File: src/rtl/fcmp_sched.sv
// fcmp_sched: NREQ requesters share one two-stage float-compare pipe (feq/flt/fle), round-robin arbitrated.
// Define FCMP_SCHED_PERF_EN to add the perf_grants/perf_stalls/perf_illegal counter ports.
module fcmp_sched #(
  parameter int NREQ = 4,
  parameter int IDW  = 2
) (
  input  logic                clk,
  input  logic                rst,
  input  logic [NREQ-1:0]     req_valid,
  output logic [NREQ-1:0]     req_ready,
  input  logic [2*NREQ-1:0]   req_op,
  input  logic [32*NREQ-1:0]  req_x1,
  input  logic [32*NREQ-1:0]  req_x2,
  output logic                rsp_valid,
  input  logic                rsp_ready,
  output logic [IDW-1:0]      rsp_id,
  output logic [31:0]         rsp_data
`ifdef FCMP_SCHED_PERF_EN
  ,
  output logic [31:0]         perf_grants,
  output logic [31:0]         perf_stalls,
  output logic [15:0]         perf_illegal
`endif
);

  localparam logic [IDW:0] NREQ_W = (IDW+1)'(NREQ);

  logic              r_s1_valid;
  logic [1:0]        r_s1_op;
  logic [31:0]       r_s1_x1;
  logic [31:0]       r_s1_x2;
  logic [IDW-1:0]    r_s1_id;
  logic              r_s2_valid;
  logic [IDW-1:0]    r_s2_id;
  logic              r_s2_flag;
  logic [IDW-1:0]    r_rr_ptr;

  logic              w_adv1;
  logic              w_adv2;
  logic              w_gnt_any;
  logic [IDW-1:0]    w_gnt_id;
  logic [IDW:0]      w_sum;
  logic [IDW:0]      w_ptr_inc;
  logic [IDW-1:0]    w_next_ptr;
  logic [2*NREQ-1:0] w_rot;
  logic [1:0]        w_op;
  logic [31:0]       w_x1;
  logic [31:0]       w_x2;
  logic              w_zero;
  logic              w_sdiff;
  logic              w_mlt;
  logic              w_mle;
  logic              w_flag;

  assign w_adv2 = !r_s2_valid || rsp_ready;
  assign w_adv1 = !r_s1_valid || w_adv2;

  // Rotate the request vector so bit k means requester (rr_ptr+k) mod NREQ; lowest k wins.
  always_comb begin
    w_rot     = {req_valid, req_valid} >> r_rr_ptr;
    w_gnt_any = 1'b0;
    w_sum     = '0;
    if (!rst && w_adv1) begin
      for (int k = NREQ - 1; k >= 0; k--) begin
        if (w_rot[k]) begin
          w_gnt_any = 1'b1;
          w_sum     = {1'b0, r_rr_ptr} + (IDW+1)'(k);
        end
      end
    end
    w_gnt_id = (w_sum >= NREQ_W) ? IDW'(w_sum - NREQ_W) : IDW'(w_sum);
  end

  assign w_ptr_inc  = {1'b0, w_gnt_id} + (IDW+1)'(1);
  assign w_next_ptr = (w_ptr_inc == NREQ_W) ? '0 : IDW'(w_ptr_inc);

  generate
    for (genvar gi = 0; gi < NREQ; gi++) begin : g_ready
      assign req_ready[gi] = w_gnt_any && (w_gnt_id == IDW'(gi));
    end
  endgenerate

  always_comb begin
    w_op = '0;
    w_x1 = '0;
    w_x2 = '0;
    for (int i = 0; i < NREQ; i++) begin
      if (req_ready[i]) begin
        w_op = req_op[2*i +: 2];
        w_x1 = req_x1[32*i +: 32];
        w_x2 = req_x2[32*i +: 32];
      end
    end
  end

  // Compare on S1 contents; denormals and zeros all collapse to "zero" when both exponents are 0.
  assign w_zero  = (r_s1_x1[30:23] == 8'd0) && (r_s1_x2[30:23] == 8'd0);
  assign w_sdiff = r_s1_x1[31] ^ r_s1_x2[31];
  assign w_mlt   = r_s1_x1[30:0] <  r_s1_x2[30:0];
  assign w_mle   = r_s1_x1[30:0] <= r_s1_x2[30:0];

  always_comb begin
    w_flag = 1'b0;
    case (r_s1_op)
      2'b00:   w_flag = w_zero || (r_s1_x1 == r_s1_x2);
      2'b01:   w_flag = w_zero ? 1'b0 : (w_sdiff ? r_s1_x1[31] : (r_s1_x1[31] ^ w_mlt));
      2'b10:   w_flag = w_zero ? 1'b1 : (w_sdiff ? r_s1_x1[31] : (r_s1_x1[31] ^ w_mle));
      default: w_flag = 1'b0;
    endcase
  end

  always_ff @(posedge clk) begin
    if (rst) begin
      r_s1_valid <= 1'b0;
      r_s2_valid <= 1'b0;
      r_s2_id    <= '0;
      r_s2_flag  <= 1'b0;
      r_rr_ptr   <= '0;
    end else begin
      if (w_adv2) begin
        r_s2_valid <= r_s1_valid;
        if (r_s1_valid) begin
          r_s2_id   <= r_s1_id;
          r_s2_flag <= w_flag;
        end
      end
      if (w_adv1) begin
        r_s1_valid <= w_gnt_any;
      end
      if (w_gnt_any) begin
        r_rr_ptr <= w_next_ptr;
      end
    end
  end

  always_ff @(posedge clk) begin
    if (w_gnt_any) begin
      r_s1_op <= w_op;
      r_s1_x1 <= w_x1;
      r_s1_x2 <= w_x2;
      r_s1_id <= w_gnt_id;
    end
  end

  assign rsp_valid = r_s2_valid;
  assign rsp_id    = r_s2_id;
  assign rsp_data  = {31'b0, r_s2_flag};

`ifdef FCMP_SCHED_PERF_EN
  logic [31:0] r_perf_grants;
  logic [31:0] r_perf_stalls;
  logic [15:0] r_perf_illegal;

  always_ff @(posedge clk) begin
    if (rst) begin
      r_perf_grants  <= '0;
      r_perf_stalls  <= '0;
      r_perf_illegal <= '0;
    end else begin
      if (w_gnt_any) begin
        r_perf_grants <= r_perf_grants + 32'd1;
      end
      if (r_s2_valid && !rsp_ready) begin
        r_perf_stalls <= r_perf_stalls + 32'd1;
      end
      if (w_gnt_any && (w_op == 2'b11)) begin
        r_perf_illegal <= r_perf_illegal + 16'd1;
      end
    end
  end

  assign perf_grants  = r_perf_grants;
  assign perf_stalls  = r_perf_stalls;
  assign perf_illegal = r_perf_illegal;
`endif

endmodule
File: config.mk
export PLATFORM = asap7
export DESIGN_NAME = fcmp_sched
export DESIGN_NICKNAME = d
export VERILOG_FILES = /design/src/rtl/fcmp_sched.sv
export SDC_FILE = /design/constraint.sdc
export NUM_CORES = 1
export LEC_CHECK = 0
export BUFFER_PORTS_ARGS = -buffer_cell BUFx2_ASAP7_75t_R
export CORE_MARGIN = 2
export CORE_UTILIZATION = 35
export CORNER = BC
export CTS_CLUSTER_SIZE = 16
export DETAILED_ROUTE_END_ITERATION = 8
export GPL_TIMING_DRIVEN = 0
export PLACE_DENSITY_LB_ADDON = 0.12
export SLEW_MARGIN = 20
export SYNTH_ARGS = -nofsm -noshare
export SYNTH_HDL_FRONTEND = slang
export SYNTH_SLANG_ARGS = --single-unit
File: constraint.sdc
# times in ps, capacitances in fF
create_clock -name clk -period 285 [get_ports clk]
set_clock_uncertainty 10 [all_clocks]
set_input_delay 42.75 -clock clk [delete_from_list [all_inputs] [get_ports clk]]
set_output_delay 42.75 -clock clk [all_outputs]
set_load 5 [all_outputs]
Word-level counts from Yosys, hierarchy flattened

Index checks and enable logic that the tools add are counted.

Output and inout bits: 39
Register bits after elaboration: 75
Memories kept: 0
Input bits: 271
Latch bits: 0
ROM bits: 0
Memory bits (writable): 0

Bitwise operators: 3
$lt $le $gt $ge: 3
$add $sub $neg: 5
Reductions and logical operators: 17
Equal/unequal tests: 7
Div/mod/pow operators: 0
Shifts and indexed selects: 1
Multipliers: 0
Muxes and demuxes: 29

Operator list:

| cell                                                                   | count |
|---|---|
| 32-bit two-way mux                                                     | 8 |
| 32-bit equality test                                                   | 1 |
| 31-bit <= comparator                                                   | 1 |
| 31-bit < comparator                                                    | 1 |
| 8-bit zero test                                                        | 2 |
| 3-bit two-way mux                                                      | 5 |
| 2-bit two-way mux                                                      | 6 |
| 1-bit two-way mux                                                      | 9 |
| 8-bit by 2-bit right shift with 4-bit output                           | 1 |
| 2-bit by 1-bit adder with 3-bit output (second input constant)         | 2 |
| 2-bit by 2-bit adder with 3-bit output (second input constant)         | 2 |
| 2-bit equality test (second input constant)                            | 3 |
| 1-bit logical AND                                                      | 6 |
| 2-bit by 1-bit equality test with 1-bit output (second input constant) | 2 |
| 2-bit zero test                                                        | 2 |
| 3-bit equality test (second input constant)                            | 1 |
| 3-bit greater-or-equal comparator (second input constant)              | 1 |
| 1-bit zero test                                                        | 3 |
| 1-bit logical OR                                                       | 3 |
| 1-bit case mux with 3 select lines                                     | 1 |
| 1-bit XOR                                                              | 3 |
| 2-bit AND reduction                                                    | 1 |
| 2-bit by 1-bit subtractor with 2-bit output (second input constant)    | 1 |

Logic depth before layout (Yosys ltp)

Gate-level depths: netlist of the first run.

Depth after elaboration: 14
Mapped depth: 10
Depth with buffers taken out: 9

Worst setup path before layout of the first run

OpenSTA, ideal clock, no wires.

Path kind: flip-flop to flip-flop
From: register r_s1_x1[28]
To: register r_s2_flag
Setup slack: 25.0 ps
Cell stages (with the launch flop): 10
Arrival: 234.8 ps
Library setup time: 15.2 ps
Path buffers: 0
Required time: 259.8 ps
Period minus slack after synthesis: 260.0 ps
Path through: DFFHQNx1 XNOR2x1 AND4x1 AND4x2 OA21x2 AO221x1 AO21x2 AND3x1 OA31x2 OA211x2

Cells in the longest elaborated chain, start to end: 5

Ends and longest elaborated chain:

| item                                                        | RTL line | source |
|---|---|---|
| from (decl)                                                 | 30       | `logic [31:0] r_s1_x1;` |
| from (signal assigned)                                      | 139      | `r_s1_x1 <= w_x1;` |
| 31-bit <= comparator or 31-bit < comparator (tied branches) | 100, 99  |  |
| 1-bit XOR (on tied branches)                                | 107, 106 |  |
| 1-bit two-way mux (on tied branches) (2 in series)          | 107, 106 |  |
| 1-bit case mux with 3 select lines (*)                      | 104      | `case (r_s1_op)` |
| to (signal assigned)                                        | 124      | `r_s2_flag <= w_flag;` |
| to (decl)                                                   | 35       | `logic r_s2_flag;` |

Mark *: on every way between the ends. The rest lies on a longest branch, timed or not.
A chain may end at the register's enable or synchronous reset.

Worst setup path after layout of the first run

From: register r_s1_x1[26]
To: register r_s2_flag

The elaborated chain is that of the path after synthesis.

==> run_results.csv, run 1 <==
group,metric,value,unit
power_and_ir_drop,p_leak,61.36,nW
yosys,synth_comb_area_leader,"compound AO/OA/AOI/OAI gates",
route,wire_per_inst,2.826,µm
floorplanning,initial_utilization,0.3605,
floorplanning,die_x,18.66,µm
yosys,syn_area_per_cell,0.1310,µm²
floorplanning,ios,310,
sta,finalSetupViolations,0,
yosys,synth-async-reset-ratio,0,
place,place_area,99.89,µm²
sta,slew_headroom,0.8394,
route,ant_nets,0,
clocking,numClockSinks,75,
place,gp_congestion,0.5829,
global_routing,grt_first_pass_wirelength,4068,µm
outcome,status,"complete, no violations",
critical_path,start_kind,"flip-flop",
cells_and_area,num-fill-cells,1127,
clocking,cts-root-buf,"BUFx4",
yosys,yosys.area_share.simple,0.1120,
run,cap_violations,0,
cells_and_area,design_area,103.9,µm²
hold_path,hp-class,"in -> reg",
critical_path,slowest_delay,59,ps
yosys,synthTopCellsByCount,"DFFHQNx1 (75), AO21x1 (72), BUFx2 (71)",
cells_and_area,drive_gt1_frac,0.6424,
power_and_ir_drop,p_per_area,16680,nW/µm²
floorplanning,die-height,18.66,µm
cells_and_area,diodes,0,
sta,final.min_clock_period,279.9,ps
critical_path,cp-end-kind,"flip-flop",
yosys,synth.distinct_cells,35,
cells_and_area,area_delta_synth_final,38.11,%
sta,setup_ws,5.057,ps
route,drt-pass1-iter-count,4,
route,wl,2860,µm
clocking,clk_latency,48,ps
route,route.detailed.drc,0,
critical_path,critPathMaxFanout,5,
yosys,synth-xor-area-share,0.06028,
critical_path,worstPathRequired,316,ps
cells_and_area,fin_util,0.4979,
place,hpwlAfterDp,2397,µm
clocking,cts_htree_levels,3,
critical_path,critPathKind,"reg -> reg",
critical_path,critPathArrivalTime,311,ps
sta,timing.fmax,3572,MHz
yosys,yosysSeqAreaShare,0.2908,
cells_and_area,final-seq-area,21.90,µm²
hold_path,hp-start,"rsp_ready",
yosys,synth_compound_area_frac,0.4292,
clocking,clockBufferDepth,2,
global_routing,grt_pass1_vias,7079,
yosys,yosysTopAreaCell,"DFFHQNx1",
cells_and_area,multi_input_area,45.91,µm²
yosys,synth_most_common_cell,"DFFHQNx1",
yosys,synth.area.top_cells,"DFFHQNx1 (29%), AO222x2 (16%), AO21x1 (8.4%), OA22x2 (7.2%), BUFx2 (6.9%)",
sta,finalHoldViolCount,0,
global_routing,grtUsageTotal,0.09484,
yosys,syn_area,75.22,µm²
clocking,cts.clk_slew.worst_paths,20,ps
sta,period_share,0.9823,
sta,tightestPinTransition,51.38,ps
sta,maxSlewViolCount,0,
critical_path,crit_chain,"XNOR2x1, AND4x1, AND4x2, OA21x2, AO221x1, AO21x2, AND3x1, OA31x2, OA211x2",
cells_and_area,finalNonFillerCells,1012,
floorplanning,core_area,208.6,µm²
floorplanning,num_rows,53,
floorplanning,dieArea,348.2,µm²
cells_and_area,final_nets,1172,
route,drtIter0Drc,177,
place,dp.cells,988,
critical_path,worstReg2RegStart,"r_s1_x1[26]",
yosys,yosys_warnings,1,
place,dp_slack,-20.60,ps
clocking,cts_buffers,9,
critical_path,crit_path_top_delay_cell,"DFFHQNx1",
global_routing,grt_start_max_net_pins,20,
route,vias,7287,
place,io_buffers,278,
power_and_ir_drop,peakVddDrop,4.476,mV
yosys,synthFlopType,"DFFHQNx1",
route,viasPerCell,7.201,
global_routing,overflow,0,
power_and_ir_drop,total_power,1.733,mW
critical_path,crit_start,"r_s1_x1[26]",
yosys,syn_inst,574,
yosys,synth_top_area_share,0.2908,
yosys,synth_fa_ha_area_frac,0.005234,
clocking,cts_tree,"done",
yosys,ys_ff_latch,75,
## worst paths after layout
check,to,slack (ps),depth (start not counted)
hold / removal,rsp_valid,8,3
setup / recovery,r_s2_flag,5,9
hold reg to reg,r_s1_id[0],26,1
setup reg to reg,r_s2_flag,5,9
## cell type report
class	instances	share of cell area
Clock buffer	12	0.01951
Sequential cell	75	0.2108
Buffer	70	0.05193
Inverter	51	0.02161
Multi-Input combinational cell	373	0.4420
Clock inverter	4	0.005754
Tie cell	31	0.01305
Tap cell	106	0.02975
Timing Repair Buffer	290	0.2056
## through the flow
stage | hold slack [ps] | TNS, ps
detailed placement | 26.66 | -38.31
floorplan | 25.48 | 0
CTS | 0.5974 | 0
finish | 8.457 | 0
global route | 6.416 | -0.06185
global placement | 26.95 | -22.50
## cells by family after synthesis
group | count (synthesis)
simple gates | 92
flops | 75
other cells | 1
fa+ha+maj | 3
compound gates | 250
xor+xnor | 28
buf+inv | 125
## per-layer routing
metal	vias up	routed length, µm	track usage
M2	3752	1022	0.1955
M4	178	414	0.05442
M6	0	0	0
M1	2799	-	-
M5	4	308	0.06268
M7	-	0	0
M3	554	1114	0.1604
## power breakdown
part	internal, mW	switching [mW]	total, mW
clock	0.203	0.163	0.366
combinational	0.452	0.307	0.759
sequential	0.517	0.0903	0.608
total	1.17	0.560	1.73
## cell usage in the layout, fill, tap and decap left out, types with 2 or more instances in the layout
cell type	instances
BUFx2	343
AND4x2	2
NAND2x1	42
NOR2x1	7
AOI21x1	2
XNOR2x2	24
DFFHQNx1	73
INVx5	2
OA21x2	37
AO22x1	4
BUFx4	9
AO32x1	2
DFFHQNx2	2
MAJx2	3
TIELOx1	31
AND4x1	6
AO221x1	6
OA22x2	37
AND3x2	2
AND5x1	5
AO21x1	72
OR3x1	6
BUFx6f	4
AND3x1	4
OAI21x1	2
OAI22x1	6
INVx1	50
BUFx24	2
OA211x2	9
XNOR2x1	3
AO222x2	68
AND2x2	8
OR2x2	5
BUFx3	12
## worst max-delay path, delay by kind of cell, from the launching register on
kind	cells	cell delay, ps
flip-flops	1	59
XOR/XNOR	1	21
AND/OR/NAND/NOR	3	82
AO/OA/AOI/OAI	5	96
## sequential cells by signal (all words and copies together), names as in the netlist
register    cells
rsp_valid       1
r_rr_ptr        2
r_s1_op         2
r_s1_x1        32
r_s1_x2        32
r_s2_flag       1
r_s1_id         2
rsp_id          2
r_s1_valid      1
## what timing repair did
action / 4_1_cts / 5_1_grt
pin swaps: 1 / 2
endpoints found under the hold margin: 1 / 1
hold buffers: 1 / 1
resized for setup: 23 / 4
setup buffers: 7 / 3
setup endpoints to repair: 4 / 3
(Power assumes the default switching activity.)
==> inputs of run 2 (changes only) <==
--- a/constraint.sdc
+++ b/constraint.sdc
@@ -5,2 +5,2 @@
 set_output_delay 42.75 -clock clk [all_outputs]
-set_load 5 [all_outputs]
+set_load 0.5 [all_outputs]
==> run_results.csv, run 2 (synthesis gave the netlist of run 1 again) <==
group,metric,value,unit
critical_path,crit_top_cell,"AO21x1",
clocking,clockBufferDepth,2,
power_and_ir_drop,switching_share,0.3146,
cells_and_area,area_delta_synth_final,37.72,%
global_routing,grt_pass1_vias,7052,
power_and_ir_drop,p_per_area,16480,nW/µm²
place,io_buffers,278,
floorplanning,dieArea,348.2,µm²
floorplanning,die_x,18.66,µm
place,hpwlAfterDp,2397,µm
critical_path,crit_path_top_delay_cell,"DFFHQNx1",
cells_and_area,design_area,103.6,µm²
power_and_ir_drop,clkPwrFrac,0.215,
critical_path,critPathKind,"reg -> out",
global_routing,grtUsageTotal,0.09461,
place,place_area,99.89,µm²
cells_and_area,final_cell_mix,"BUFx2 (346), DFFHQNx1 (73), AO21x1 (72)",
sta,tightestPinTransition,51.27,ps
global_routing,grt_first_pass_wirelength,4056,µm
floorplanning,num_rows,53,
place,gp_congestion,0.5829,
floorplanning,initial_utilization,0.3605,
sta,period_share,0.9768,
sta,timing.fmax,3592,MHz
power_and_ir_drop,total_power,1.707,mW
cells_and_area,final-seq-area,21.90,µm²
cells_and_area,num-fill-cells,1133,
sta,rsz0062_at_grt,"true",
route,wl_m2,1022,µm
global_routing,grt_start_max_net_pins,20,
floorplanning,ios,310,
sta,finalSetupViolations,0,
cells_and_area,layout_commonest_cell,"BUFx2",
clocking,cts_tree,"done",
power_and_ir_drop,netSwitchingPower,537.1,µW
clocking,clk_latency,49,ps
sta,final.min_clock_period,278.4,ps
route,dr_wl_m4,421,µm
route,drt-pass1-iter-count,4,
clocking,cts.clk_slew.worst_paths,20,ps
global_routing,overflow,0,
clocking,cts_buffers,9,
critical_path,start_kind,"flip-flop",
route,route.detailed.drc,0,
route,m3_wirelength,1105,µm
hold_path,hp-class,"in -> reg",
outcome,status,"complete, no violations",
critical_path,cp-end-kind,"primary output",
floorplanning,die-height,18.66,µm
cells_and_area,drive_gt1_frac,0.6427,
critical_path,critPathMaxFanout,19,
critical_path,slowest_delay,48,ps
sta,slew_headroom,0.8398,
critical_path,critPathArrivalTime,226,ps
run,cap_violations,0,
sta,maxSlewViolCount,0,
sta,holdWs,5.841,ps
critical_path,crit_chain,"INVx1, AO21x1, AO21x1, AO22x2, NOR2x1, BUFx6f, BUFx2",
cells_and_area,fin_util,0.4965,
power_and_ir_drop,p_leak,60.98,nW
route,wl,2849,µm
power_and_ir_drop,peakVddDrop,4.471,mV
cells_and_area,diodes,0,
power_and_ir_drop,power_frac_seq,0.356,
power_and_ir_drop,internal-power,1.170,mW
power_and_ir_drop,pwr-share-comb,0.429,
sta,finalHoldViolCount,0,
cells_and_area,final_nets,1170,
clocking,cts_htree_levels,3,
critical_path,worstPathRequired,232,ps
route,wire_per_inst,2.821,µm
route,viasPerCell,7.173,
floorplanning,core_area,208.6,µm²
clocking,numClockSinks,75,
cells_and_area,multi_input_area,45.87,µm²
cells_and_area,top_regs,"r_s1_x1 (32), r_s1_x2 (32)",
clocking,cts-root-buf,"BUFx4",
route,vias,7245,
route,ant_nets,0,
critical_path,critPathTopFamily,"compound AO/OA/AOI/OAI gates",
route,drtIter0Drc,154,
critical_path,path_buf_inv,3,
-- run 2: worst paths after layout --
path / startpoint / endpoint / slack, ps / depth (start not counted)
setup / recovery: r_rr_ptr[1] / req_ready[3] / 7 / 7
hold / removal: rsp_ready / r_s1_valid / 6 / 3
setup reg to reg: r_s1_x1[26] / r_s2_flag / 7 / 9
hold reg to reg: r_s1_id[0] / r_s1_id[0] / 26 / 1
-- run 2: per-layer routing --
layer  up-vias  track usage
M2        3715       0.1960
M6           0            0
M5           4      0.06187
M3         560       0.1596
M7           -            0
M1        2795            -
M4         171      0.05442
-- run 2: cell type report --
cell class | instances | share of cell area
tie | 31 | 0.01309
sequential | 75 | 0.2114
clock inverter | 4 | 0.005771
inverter | 51 | 0.02167
buffer | 70 | 0.05208
timing repair buffer | 288 | 0.2038
tap | 106 | 0.02984
multi-input combinational | 373 | 0.4428
clock buffer | 12 | 0.01956
-- run 2: stage by stage --
step / setup WS (ps) / setup TNS [ps] / std cells
final: 6.624 / 0 / 1010
after global routing: -1.662 / -1.662 / 1010
after CTS: 0.2846 / 0 / 1007
after detailed placement: -13.58 / -25.87 / 988
after global placement: -11.82 / -11.82 / 988
after floorplan: 24.97 / 0 / 604
-- run 2: timing repair --
item                                    in CTS  in global routing
setup buffers                                6                  2
hold buffers                                 1                  1
endpoints found under the setup margin       4                  4
pin swaps                                    1                  2
gates resized for setup                     19                  4
endpoints found under the hold margin        1                  1
-- run 2: power by group through the flow --
| stage | Sequential [mW] | Clock [mW] | Combinational, mW |
|---|---|---|---|
| after floorplan | 0.607 | 0 | 0.568 |
| after global placement | 0.621 | 0 | 0.710 |
| after detailed placement | 0.622 | 0 | 0.716 |
| after CTS | 0.608 | 0.370 | 0.729 |
| after global routing | 0.614 | 0.380 | 0.762 |
| final | 0.608 | 0.367 | 0.733 |
-- run 2: worst reg2reg max path: stages (launching register included) --
cell and delay [ps]:
DFFHQNx1 59, XNOR2x1 22, AND4x1 28, AND4x2 33, OA21x2 19, AO221x1 19
AO21x2 18, AND3x1 21, OA31x2 21, OA211x2 19
